File: src/rtl/card_deal_scheduler.sv
// -----------------------------------------------------------------------------
// card_deal_scheduler
//
// Owns the 52-card shoe for the blackjack game. A used-card bitmap guarantees
// that no card is dealt twice until start_deal reshuffles. After start_deal the
// opening deal (P, D, P, D) runs by itself. After that, hit requests from the
// player and dealer hand logic are served, alternating when both are pending.
//
// Card index idx is 0..51: suit = idx / 13 and rank = idx % 13 + 1. The rank
// and suit decode assumes a standard 4 x 13 deck.
//
// Ports
//   CLOCK_50       in   system clock, all logic on posedge
//   reset          in   asynchronous active-high reset
//   start_deal     in   pulse: reshuffle and run the opening deal (IDLE/SERVE only)
//   req_player     in   level: player wants one card, held until granted
//   req_dealer     in   level: dealer wants one card, held until granted
//   rand_in[5:0]   in   random start index, sampled when a draw starts
//   card_valid     out  pulse: card_* valid this cycle
//   card_to_dealer out  destination of the card (0 = player, 1 = dealer)
//   card_rank[3:0] out  1..13
//   card_suit[1:0] out  0..3
//   card_value[3:0]out  A = 1, 2..10 face value, J/Q/K = 10
//   cards_left[5:0]out  undealt cards
//   deck_empty     out  cards_left == 0
//   busy           out  high in CLEAR, INIT, SEARCH, ISSUE
//   init_done      out  pulse when the opening deal completes
// -----------------------------------------------------------------------------
module card_deal_scheduler #(
  parameter int DECK_SIZE  = 52,
  parameter int INIT_CARDS = 4
) (
  input  logic       CLOCK_50,
  input  logic       reset,
  input  logic       start_deal,
  input  logic       req_player,
  input  logic       req_dealer,
  input  logic [5:0] rand_in,
  output logic       card_valid,
  output logic       card_to_dealer,
  output logic [3:0] card_rank,
  output logic [1:0] card_suit,
  output logic [3:0] card_value,
  output logic [5:0] cards_left,
  output logic       deck_empty,
  output logic       busy,
  output logic       init_done
);

  localparam logic [5:0] LP_DECK = 6'(DECK_SIZE);
  localparam logic [2:0] LP_INIT = 3'(INIT_CARDS);

  typedef enum logic [2:0] {
    S_IDLE,
    S_CLEAR,
    S_INIT,
    S_SEARCH,
    S_ISSUE,
    S_SERVE
  } state_t;

  state_t r_state;
  state_t w_state_next;

  logic [DECK_SIZE-1:0] r_used;
  logic [DECK_SIZE-1:0] w_set_mask;
  logic [5:0]           r_cards_left;
  logic [5:0]           r_idx;
  logic [2:0]           r_init_cnt;
  logic                 r_init_phase;
  logic                 r_dest;
  logic                 r_last_grant;
  logic [3:0]           r_card_rank;
  logic [1:0]           r_card_suit;
  logic [3:0]           r_card_value;
  logic                 r_card_to_dealer;

  logic                 w_deck_empty;
  logic                 w_any_req;
  logic                 w_grant_dealer;
  logic                 w_init_finished;
  logic                 w_start_draw;
  logic                 w_start_dest;
  logic [5:0]           w_first_idx;
  logic [5:0]           w_next_idx;
  logic                 w_cand_used;
  logic [1:0]           w_suit;
  logic [5:0]           w_suit_base;
  logic [3:0]           w_rank;
  logic [3:0]           w_value;

  // ---------------------------------------------------------------------------
  // Draw control
  // ---------------------------------------------------------------------------
  assign w_deck_empty    = (r_cards_left == 6'd0);
  assign w_any_req       = req_player | req_dealer;
  // With both requests pending, serve whoever did not get the previous card.
  assign w_grant_dealer  = (req_player & req_dealer) ? ~r_last_grant : req_dealer;
  assign w_init_finished = (r_init_cnt == LP_INIT);

  assign w_start_draw = ((r_state == S_INIT) && !w_init_finished) ||
                        ((r_state == S_SERVE) && !start_deal && !w_deck_empty && w_any_req);
  assign w_start_dest = (r_state == S_INIT) ? r_init_cnt[0] : w_grant_dealer;

  // rand_in covers 0..63; fold 52..63 back onto 0..11.
  assign w_first_idx = (rand_in < LP_DECK) ? rand_in : (rand_in - LP_DECK);
  assign w_next_idx  = (r_idx == LP_DECK - 6'd1) ? 6'd0 : (r_idx + 6'd1);
  assign w_cand_used = r_used[r_idx];

  // One-hot mask of the card being issued.
  for (genvar gi = 0; gi < DECK_SIZE; gi++) begin : g_set_mask
    assign w_set_mask[gi] = (r_idx == 6'(gi));
  end

  // Rank/suit decode of the current candidate.
  always_comb begin
    w_suit      = 2'd0;
    w_suit_base = 6'd0;
    if (r_idx >= 6'd39) begin
      w_suit      = 2'd3;
      w_suit_base = 6'd39;
    end else if (r_idx >= 6'd26) begin
      w_suit      = 2'd2;
      w_suit_base = 6'd26;
    end else if (r_idx >= 6'd13) begin
      w_suit      = 2'd1;
      w_suit_base = 6'd13;
    end
    w_rank  = 4'(r_idx - w_suit_base + 6'd1);
    w_value = (w_rank > 4'd10) ? 4'd10 : w_rank;
  end

  // ---------------------------------------------------------------------------
  // FSM: state register
  // ---------------------------------------------------------------------------
  always_ff @(posedge CLOCK_50 or posedge reset) begin
    if (reset) r_state <= S_IDLE;
    else       r_state <= w_state_next;
  end

  // FSM: next state
  always_comb begin
    w_state_next = r_state;
    case (r_state)
      S_IDLE:   if (start_deal) w_state_next = S_CLEAR;
      S_CLEAR:  w_state_next = S_INIT;
      S_INIT:   w_state_next = w_init_finished ? S_SERVE : S_SEARCH;
      S_SEARCH: if (!w_cand_used) w_state_next = S_ISSUE;
      S_ISSUE:  w_state_next = r_init_phase ? S_INIT : S_SERVE;
      S_SERVE: begin
        if (start_deal)        w_state_next = S_CLEAR;
        else if (w_start_draw) w_state_next = S_SEARCH;
      end
      default:  w_state_next = S_IDLE;
    endcase
  end

  // FSM: outputs
  always_comb begin
    card_valid = (r_state == S_ISSUE);
    busy       = (r_state == S_CLEAR) || (r_state == S_INIT) ||
                 (r_state == S_SEARCH) || (r_state == S_ISSUE);
    init_done  = (r_state == S_INIT) && w_init_finished;
  end

  // ---------------------------------------------------------------------------
  // Shoe bookkeeping and card registers
  // ---------------------------------------------------------------------------
  always_ff @(posedge CLOCK_50 or posedge reset) begin
    if (reset) begin
      r_used           <= '0;
      r_cards_left     <= LP_DECK;
      r_idx            <= 6'd0;
      r_init_cnt       <= 3'd0;
      r_init_phase     <= 1'b0;
      r_dest           <= 1'b0;
      r_last_grant     <= 1'b1;
      r_card_rank      <= 4'd0;
      r_card_suit      <= 2'd0;
      r_card_value     <= 4'd0;
      r_card_to_dealer <= 1'b0;
    end else begin
      if (w_start_draw) begin
        r_idx  <= w_first_idx;
        r_dest <= w_start_dest;
      end
      case (r_state)
        S_CLEAR: begin
          r_used       <= '0;
          r_cards_left <= LP_DECK;
          r_init_cnt   <= 3'd0;
          r_init_phase <= 1'b1;
        end
        S_INIT: begin
          if (w_init_finished) r_init_phase <= 1'b0;
        end
        S_SEARCH: begin
          if (w_cand_used) begin
            r_idx <= w_next_idx;
          end else begin
            // Card outputs change only when a new card is issued and then hold.
            r_card_rank      <= w_rank;
            r_card_suit      <= w_suit;
            r_card_value     <= w_value;
            r_card_to_dealer <= r_dest;
          end
        end
        S_ISSUE: begin
          r_used       <= r_used | w_set_mask;
          r_cards_left <= r_cards_left - 6'd1;
          r_last_grant <= r_dest;
          if (r_init_phase) r_init_cnt <= r_init_cnt + 3'd1;
        end
        default: ;
      endcase
    end
  end

  assign card_to_dealer = r_card_to_dealer;
  assign card_rank      = r_card_rank;
  assign card_suit      = r_card_suit;
  assign card_value     = r_card_value;
  assign cards_left     = r_cards_left;
  assign deck_empty     = w_deck_empty;

endmodule

File: config.mk
export PLATFORM = asap7
export DESIGN_NAME = card_deal_scheduler
export DESIGN_NICKNAME = d
export VERILOG_FILES = /design/src/rtl/card_deal_scheduler.sv
export SDC_FILE = /design/constraint.sdc
export NUM_CORES = 1
export LEC_CHECK = 0
export BUFFER_PORTS_ARGS = -buffer_cell BUFx2_ASAP7_75t_R
export CORE_MARGIN = 2
export CORE_UTILIZATION = 44
export CORNER = TC
export DETAILED_ROUTE_END_ITERATION = 10
export GPL_ROUTABILITY_DRIVEN = 0
export PLACE_DENSITY = 0.72
export SLEW_MARGIN = 40
export SYNTH_ARGS = -nofsm -noshare
export SYNTH_HDL_FRONTEND = slang
export SYNTH_SLANG_ARGS = --single-unit
export TNS_END_PERCENT = 30
File: constraint.sdc
# times in ps, capacitances in fF
create_clock -name CLOCK_50 -period 860 [get_ports CLOCK_50]
set_clock_uncertainty 15 [all_clocks]
set_input_delay 43 -clock CLOCK_50 [delete_from_list [all_inputs] [get_ports CLOCK_50]]
set_output_delay 43 -clock CLOCK_50 [all_outputs]
set_load 2 [all_outputs]
# After elaboration in Yosys (flattened, before gate mapping)
# Cells that the tools add are included.
# word_totals
reg_bits,84
wordCells,141
inputBits,11
output_inout_bits,21
# op_classes
n_addsub,6
n_mux,29
order_cmp,6
n_bitwise,5
reduce_logical,21
n_eq_ne,62
# ops
operator,count
$eq A6 B6 Y1 const B,20
$pmux W52 S2,1
$eq A6 B5 Y1 const B,16
$or A52 B52 Y52,1
$eq A6 B4 Y1 const B,8
$mux W6,5
$eq A6 B3 Y1 const B,4
$mux W3,7
$pmux W3 S6,1
$mux W4,4
$eq A6 B2 Y1 const B,2
$logic_not A6 Y1,2
$pmux W6 S2,1
$eq A3 B3 Y1 const B,3
$lt A6 B7 Y1 const B,1
$add A6 B1 Y6 const B,1
$bmux W1 S6,1
$eq A3 B2 Y1 const B,2
$eq A6 B1 Y1 const B,1
$ge A6 B4 Y1 const B,1
$ge A6 B5 Y1 const B,1
$ge A6 B6 Y1 const B,1
$lt A6 B6 Y1 const B,1
$ne A2 B2 Y1 const B,3
23 further kinds,41

# Depth between registers and ports, before layout
# Gate-level depths: netlist of run 1.
# logic_depth
depth_word,8
mapped_depth,15

# Worst setup path after synthesis of run 1
# No wires, ideal clock.
# synth_timing
path_type,register -> register
startpoint,register r_idx[0]
endpoint,"register r_card_value[2], in the netlist card_value[2]"
stages_incl_launch_ff,15
required_ps,819.6
setup_slack_ps,381.7
setup_ps,25.4
period_less_slack_ps,478.3
arrival_time_ps,437.9
path_cell_list,DFFASRHQNx1 > BUFx12f > BUFx12f > BUFx6f > AND2x2 > OA31x2 > OA222x2 > XNOR2x2 > FAx1 > XNOR2x2 > XNOR2x2 > XNOR2x2 > INVx1 > AOI21x1 > AOI21x1
# synth_via
elab_chain_len,8
word_cells_on_any_way,14
cone_classes,add/sub (2); order compare (4); mux (6); bitwise (1); reduce/logical (1)
# synth_rtl
item,line_no,text
"start, declared",68,logic [5:0] r_idx;
"start signal, assigned",184,r_idx <= w_first_idx;
"start signal, assigned",199,r_idx <= w_next_idx;
$ge A6 B4 Y1,125,end else if (r_idx >= 6'd13) begin
$mux W4,125,
$mux W4,122,end else if (r_idx >= 6'd26) begin
$mux W4,119,if (r_idx >= 6'd39) begin
$sub A4 B4 Y4,129,w_rank = 4'(r_idx - w_suit_base + 6'd1);
$add A4 B1 Y4,129,
$gt A4 B4 Y1,130,w_value = (w_rank > 4'd10) ? 4'd10 : w_rank;
$mux W4,130,
"end signal, assigned",204,r_card_value <= w_value;
"end, declared",75,logic [3:0] r_card_value;
# Several ways; a longest one is shown, not always the timed one. The select of a mux whose other input is x is not followed.
# A chain may end at the register's enable or synchronous reset.

# Worst setup path in the final report of run 1
# layout_timing
startpoint,register r_idx[0]
endpoint,"register r_card_value[0], in the netlist card_value[0]"
# Same word-level chain as after synthesis.

==> summary.txt, run 1 <==
Status
  • Status: complete, no violations

Worst hold path
  • Class of the worst hold path: input port to flop
  • HP Start: start_deal

Worst setup path
  • Crit path max fanout: 37
  • CP Data Arrival Time: 597 ps
  • CP required: 892 ps
  • R2r startpoint: r_idx[0]
  • Crit path launch: r_idx[0]
  • Crit path kind: flop to flop
  • Crit end category: flop
  • Setup crit start kind: flop

Floorplan
  • IO Pins: 32
  • Die ar.: about 280 sq um
  • Die Span X: approximately 17 microns
  • Rows: 46
  • Height of the die: 16.7 microns
  • Initial Util: 0.452
  • CORE AREA: 156 sq um

Timing
  • Max Slew Vio Count: 0
  • Setup TNS: 0 ps
  • Min Tclk post-route: roughly 560 ps
  • Hold Vio Cnt, Final: 0
  • RSZ-0062 raised after global routing: false
  • F_max: 1770 MHz
  • Slew headroom: 0.453
  • Slew @ Worst Pin: about 180 ps
  • Setup-failing EPs final: 0
  • Final Cycle Share: 0.657

Cells and area
  • Final instance count without filler cells: around 690
  • Most frequent cells in the layout: DFFASRHQNx1, TIEHIx1, INVx1
  • Register Area: 31.5 sq um
  • Area grow syn2layout: 13.2%
  • # fillers: 765
  • Layout cell share with drive strength beyond 1: 0.261
  • Multi-input gate area: 32.1 sq um
  • Antenna cells: 0
  • Final instance area: 79.9 sq um
  • Final Net Count: 601

Detailed routing
  • Via count: 4875
  • WL M2: 508 microns
  • M4 wire len: about 120 microns
  • Vias per cell: slightly above 7
  • 1st-iter DRT viols: 164
  • Detailed Route WL: around 1.4 mm
  • Drt pass-1 iters: 4
  • Routed M3 length: 724 microns
  • Final ANT Viol Nets: 0
  • Top sig layer: M5
  • Residual DRC: 0
  • Routed len/inst: 2.02 microns

Job
  • Max-capacitance violation count: 0

Yosys
  • Mean post-synth cell area: 0.147 sq um
  • Leading post-synthesis cells by cell area: DFFASRHQNx1, OAI22x1, NAND2x1
  • Area leader, netlist: DFFASRHQNx1
  • Seq/Total Area, Yosys: 0.446
  • Share of the synthesized area in the top cell type: 0.446
  • Flops & latches, synth: 83
  • Mapped cell area: 70.6 sq um
  • Synth cell types: 39
  • Yosys warns: 1
  • Cells after Synth: 481

Clocking
  • Clk buf depth: 2
  • Root Buffer: BUFx4
  • Max H-tree Level: 3
  • Post-CTS sizing: 0
  • Worst skew pair latency: 65 ps
  • Clock sink count: 83
  • Clk pin slew, worst setup/hold paths: roughly 25 ps
  • CTS tree: done
  • CTS Buf Count: 9

Pwr
  • VDD IR max: about 2000 uV
  • Lkg Pwr: 53.5 nW
  • Total Power: around 0.00055 W
  • Pwr per Cell Area: 6860 nW/um^2

Global route
  • Grt ovf: 0
  • First-pass GRT wire length: 2.25 mm
  • Largest net degree at the start of global routing: about 40
  • Total track usage: 0.0613
  • Vias in the first global route: approximately 4500

Placed design
  • Post-DP HPWL: 1.05 mm
  • Placed Cells: 664
  • Placed cell area: 77.3 sq um
  • PortBufs: 31
[cell usage after synthesis]
library cell / number
INVx1: 69
OR3x1: 23
OR5x1: 3
AND5x1: 2
AND4x1: 2
OAI21x1: 4
OA222x2: 1
OR4x1: 7
AO32x1: 2
OA22x2: 3
AO33x2: 2
FAx1: 1
NOR3x1: 2
BUFx4f: 1
AND3x1: 13
INVx4: 1
BUFx6f: 5
DFFASRHQNx1: 83
OA21x2: 13
AOI22x1: 2
TIEHIx1: 1
AO22x2: 1
AOI211x1: 1
OA211x2: 32
XNOR2x2: 10
AO221x1: 1
NAND2x1: 57
AO21x1: 16
INVx3: 1
BUFx12f: 4
AND2x2: 17
BUFx3: 2
OAI22x1: 53
AOI21x1: 4
OR2x2: 5
INVx2: 1
OA31x2: 2
BUFx2: 23
NOR2x1: 11
[per-layer routing]
metal,track usage,up-vias
M1,-,1785
M4,0.0190,38
M7,0,-
M5,0.0144,0
M6,0,0
M3,0.129,276
M2,0.134,2776
[registers in the layout, indices dropped and copies added, names as in the netlist]
signal          cells
r_dest              1
r_init_cnt          3
card_value          3
card_suit           2
r_state             3
cards_left          6
card_to_dealer      1
r_used             52
r_last_grant        1
r_init_phase        1
r_idx               6
card_rank           4
[area by class of cell]
cell class	count	area share
inverter	72	0.0407
multi-input combinational	290	0.402
clock inverter	1	0.000912
tap	92	0.0336
tie	83	0.0454
clock buffer	14	0.0203
sequential	83	0.394
timing repair buffer	50	0.0637
[worst paths after layout]
kind / end / slack [ps] / depth (start not counted)
min: r_state[0] / 6 / 3
min reg2reg: card_value[1] / 42 / 1
max in group asynchronous: r_last_grant / 662 / 6
max: card_value[0] / 295 / 11
max reg2reg: card_value[0] / 295 / 11
min in group asynchronous: r_used[50] / 7 / 4
[cell families (layout without fill, tap and decap cells)]
| logic type | count (synthesis) | after routing | synth area share |
|---|---|---|---|
| AO/OA/AOI/OAI | 137 | 137 | 0.247 |
| XOR/XNOR | 10 | 10 | 0.0227 |
| buffers and inverters | 107 | 137 | 0.0989 |
| adder cells (fa/ha/maj) | 1 | 1 | 0.00289 |
| flip-flops | 83 | 83 | 0.446 |
| other | 1 | 83 | 0.000620 |
| AND/OR/NAND/NOR | 142 | 142 | 0.182 |
[repair_timing]
action,4_1_cts,5_1_grt
hold endpoints to repair,16,1
endpoints found under the setup margin,0,0
setup buffers,0,0
hold buffers,3,1
[report_power, final]
group          leakage [nW]  switching (W)  internal [W]
sequential             12.7      0.0000361      0.000111
combinational          38.7       0.000177      0.000154
clock                  2.07      0.0000364     0.0000341
total                  53.5       0.000250      0.000299
[through the flow]
step / utilization / hold slack (ps) / setup slack [ps]
6_report: 0.511 / 5.75 / 295
5_1_grt: 0.511 / 1.60 / 282
4_1_cts: 0.507 / 0.614 / 293
3_5_place_dp: 0.495 / 42.3 / 296
3_3_place_gp: 0.485 / 42.3 / 304
2_1_floorplan: - / 40.0 / 382
[worst max-delay path, stage by stage (launching register included)]
cell,delay [ps]
DFFASRHQNx1,128
BUFx6f,57
AND2x2,42
OA31x2,31
OA222x2,45
XNOR2x2,42
FAx1,26
XNOR2x2,41
XNOR2x2,30
XNOR2x2,39
AOI21x1,17
AO22x2,31
Note: power is estimated with default switching activity, not from simulation.
==> run 2: changes to the inputs <==
--- a/config.mk
+++ b/config.mk
@@ -11,7 +11,7 @@
 export CORNER = TC
 export DETAILED_ROUTE_END_ITERATION = 10
 export GPL_ROUTABILITY_DRIVEN = 0
-export PLACE_DENSITY = 0.72
+export PLACE_DENSITY = 0.74
 export SLEW_MARGIN = 40
 export SYNTH_ARGS = -nofsm -noshare
 export SYNTH_HDL_FRONTEND = slang
==> constraint.sdc (replaced) <==
# times in ps, capacitances in fF
create_clock -name CLOCK_50 -period 480 [get_ports CLOCK_50]
set_clock_uncertainty 15 [all_clocks]
set_input_delay 24 -clock CLOCK_50 [delete_from_list [all_inputs] [get_ports CLOCK_50]]
set_output_delay 24 -clock CLOCK_50 [all_outputs]
set_load 2 [all_outputs]
==> run 2 against run 1 <==
  * Non-clock buffer count grew 16
  * Clock power increased by 91%
  * Combinational power rose by 88%
  * Total power grew 80%
  * Clock-buffer cell count is 3 lower
  * Sequential share of layout area is 0.75 points lower
  * Final cell count increased by 2.5%
  * Flip-flop and latch count stayed put
  * Sequential power increased by 59%
  * Largest cell class unchanged
==> summary.txt, run 2 (synthesis gave the netlist of run 1 again) <==
Pwr
  • Pwr per Cell Area: 12100 nW/um^2 (+77%)
  • Net Sw Frac: 0.470 (+0.0144)
  • Combinational share of power: 0.627 (+0.023)
  • Seq pwr share: 0.237 (-0.031)
  • Lkg Pwr: 54.9 nW (+2.6%)
  • Pint: 0.000524 W (+76%)
  • P_sw: 0.000465 W (+86%)
  • Power share of the clock group: 0.136 (+0.007)
  • VDD IR max: 4490 uV (+120%)

Timing
  • Setup ws final: 15.7 ps (-280 ps)
  • Min Tclk post-route: 464 ps (-100 ps)
  • Setup-failing EPs final: 0 (unchanged)
  • Setup TNS: 0 ps (unchanged)
  • RSZ-0062 raised after global routing: false
  • Hold Vio Cnt, Final: 0 (unchanged)
  • Slew @ Worst Pin: 151 ps (-24.2 ps)
  • Slew headroom: 0.529 (+0.0758)
  • F_max: 2150 MHz (+22%)
  • Max Slew Vio Count: 0 (unchanged)
  • Final Cycle Share: 0.967 (+0.311)

Detailed routing
  • Detailed Route WL: 1.43 mm (+3.1%)
  • Final ANT Viol Nets: 0 (unchanged)
  • Routed len/inst: 2.03 microns (+0.61%)
  • Via count: 5024 (+3.1%)
  • 1st-iter DRT viols: 122 (-26%)
  • Drt pass-1 iters: 4 (unchanged)
  • Residual DRC: 0 (unchanged)
  • WL M2: 523 microns (+3.0%)
  • M4 wire len: 124 microns (+0.81%)
  • Vias per cell: 7.16 (+0.56%)
  • Routed M3 length: 746 microns (+3.0%)

Cells and area
  • Most frequent cells in the layout: DFFASRHQNx1, TIEHIx1, INVx1
  • Antenna cells: 0 (unchanged)
  • Layout cell share with drive strength beyond 1: 0.282 (+0.0206)
  • Final instance area: 81.5 sq um (+1.9%)
  • Reg with most FFs: r_used
  • Area grow syn2layout: 15.4%
  • Final Net Count: 617 (+2.7%)
  • Largest register FFs: 52 (unchanged)

Global route
  • First-pass GRT wire length: 2.32 mm (+2.8%)
  • Vias in the first global route: 4530 (+1.3%)
  • Grt ovf: 0 (unchanged)
  • Total track usage: 0.0629 (+0.00158)
  • Largest net degree at the start of global routing: 53 (+29%)

Worst setup path
  • Slowest cell on crit path: DFFASRHQNx1
  • Crit-path cells: BUFx10, INVx4, NAND2x1, OA211x2, OR5x1, AND4x1, OR4x1, BUFx6f, NAND2x1, OA21x2
  • Crit end category: flop
  • Crit path max fanout: 48 (+30%)
  • Setup crit start kind: flop
  • Crit path kind: flop to flop
  • CP peak stage delay: 77 ps (-51 ps)
  • Buffers and inverters on the worst path: 3 (+2)
  • CP Data Arrival Time: 500 ps (-97 ps)
  • CP required: 515 ps (-377 ps)
  • Cell repeated most along the worst path: NAND2x1
  • Top Family by Delay on Critical Path: simple AND/OR/NAND/NOR gates

Clocking
  • Worst skew pair latency: 67 ps (+2 ps)
  • CTS Buf Count: 9 (unchanged)
  • CTS hold repair buffers: 12 (+9)
  • Post-CTS Setup Inserts: 0 (unchanged)
  • Post-CTS sizing: 0 (unchanged)
  • Clk buf depth: 2 (unchanged)
  • Clk pin slew, worst setup/hold paths: 28 ps (+3 ps)
  • Root Buffer: BUFx4
  • Max H-tree Level: 3 (unchanged)
  • Clock sink count: 83 (unchanged)
  • CTS tree: done

Floorplan
  • CORE AREA: 156 sq um (unchanged)
  • Die ar.: 278 sq um (unchanged)
  • Rows: 46 (unchanged)
  • IO Pins: 32 (unchanged)
  • Initial Util: 0.452 (unchanged)
  • Die Span X: 16.7 microns (unchanged)
  • Height of the die: 16.7 microns (unchanged)

Worst hold path
  • Class of the worst hold path: input port to asynchronous set/reset pin

Placed design
  • PortBufs: 31 (unchanged)
  • Place WS: 30.4 ps (-266 ps)
  • Post-DP HPWL: 1.05 mm (+0.37%)
  • Placed cell area: 78.5 sq um (+1.5%)

Status
  • Status: complete, no violations

Job
  • Max-capacitance violation count: 0 (unchanged)
-- run 2: changes by cell type in the layout (fill, tap and decap cells not counted), sizes merged --
cell and delta:
INV +3, CKINVDC +1, BUF +13
-- run 2: power by group through the flow --
stage | Clock [W] | Combinational [W] | Sequential (W)
after detailed placement | 0 | 0.000616 | 0.000239
after floorplan | 0 | 0.000576 | 0.000229
final | 0.000135 | 0.000621 | 0.000234
after CTS | 0.000136 | 0.000620 | 0.000234
after global placement | 0 | 0.000604 | 0.000238
after global routing | 0.000143 | 0.000647 | 0.000237
-- run 2: per-layer routing --
metal	up-vias	share of wire	GRT usage
M3	312	0.52	0.129
M5	0	0.022	0.0173
M1	1818	-	-
M6	0	0	0
M7	-	0	0
M4	32	0.087	0.0172
M2	2862	0.37	0.141
-- run 2: worst reg2reg max path, stage delays in order, from the launching register on --
cell and delay (ps):
DFFASRHQNx1 77, BUFx10 45, INVx4 47, NAND2x1 13, OA211x2 37, OR5x1 48, AND4x1 25, OR4x1 64
BUFx6f 40, NAND2x1 15, OA21x2 23
-- run 2: final cells by class --
class                   instances  area, sq um
well taps                      92         2.68
clock inverters                 5        0.729
multi-input cells             290         32.1
inverters                      72         3.25
flip-flops and latches         83         31.5
repair buffers                 66         6.30
fillers                       790         74.8
clock buffers                  11         1.30
tie cells                      83         3.63
-- run 2: metrics by stage --
step           total power (W)   util  cells  hold slack, ps
2_1_floorplan         0.000805      -    563            26.7
3_5_place_dp          0.000855  0.502    673            26.1
3_3_place_gp          0.000843  0.491    663            25.6
5_1_grt                0.00103  0.521    702            2.18
4_1_cts               0.000990  0.521    701            2.32
6_report              0.000989  0.521    702            3.54
-- run 2: final timing paths --
check / from / endpoint / slack (ps) / cells past startpoint
min in group CLOCK_50: req_dealer / r_dest / 7 / 5
worst min register to register: r_used[40] / r_used[40] / 41 / 1
worst max-delay path: r_idx[0] / card_suit[0] / 16 / 10
worst min-delay path: reset / cards_left[1] / 4 / 5
worst max register to register: r_idx[0] / card_suit[0] / 16 / 10
max in group asynchronous: reset / r_used[5] / 376 / 7
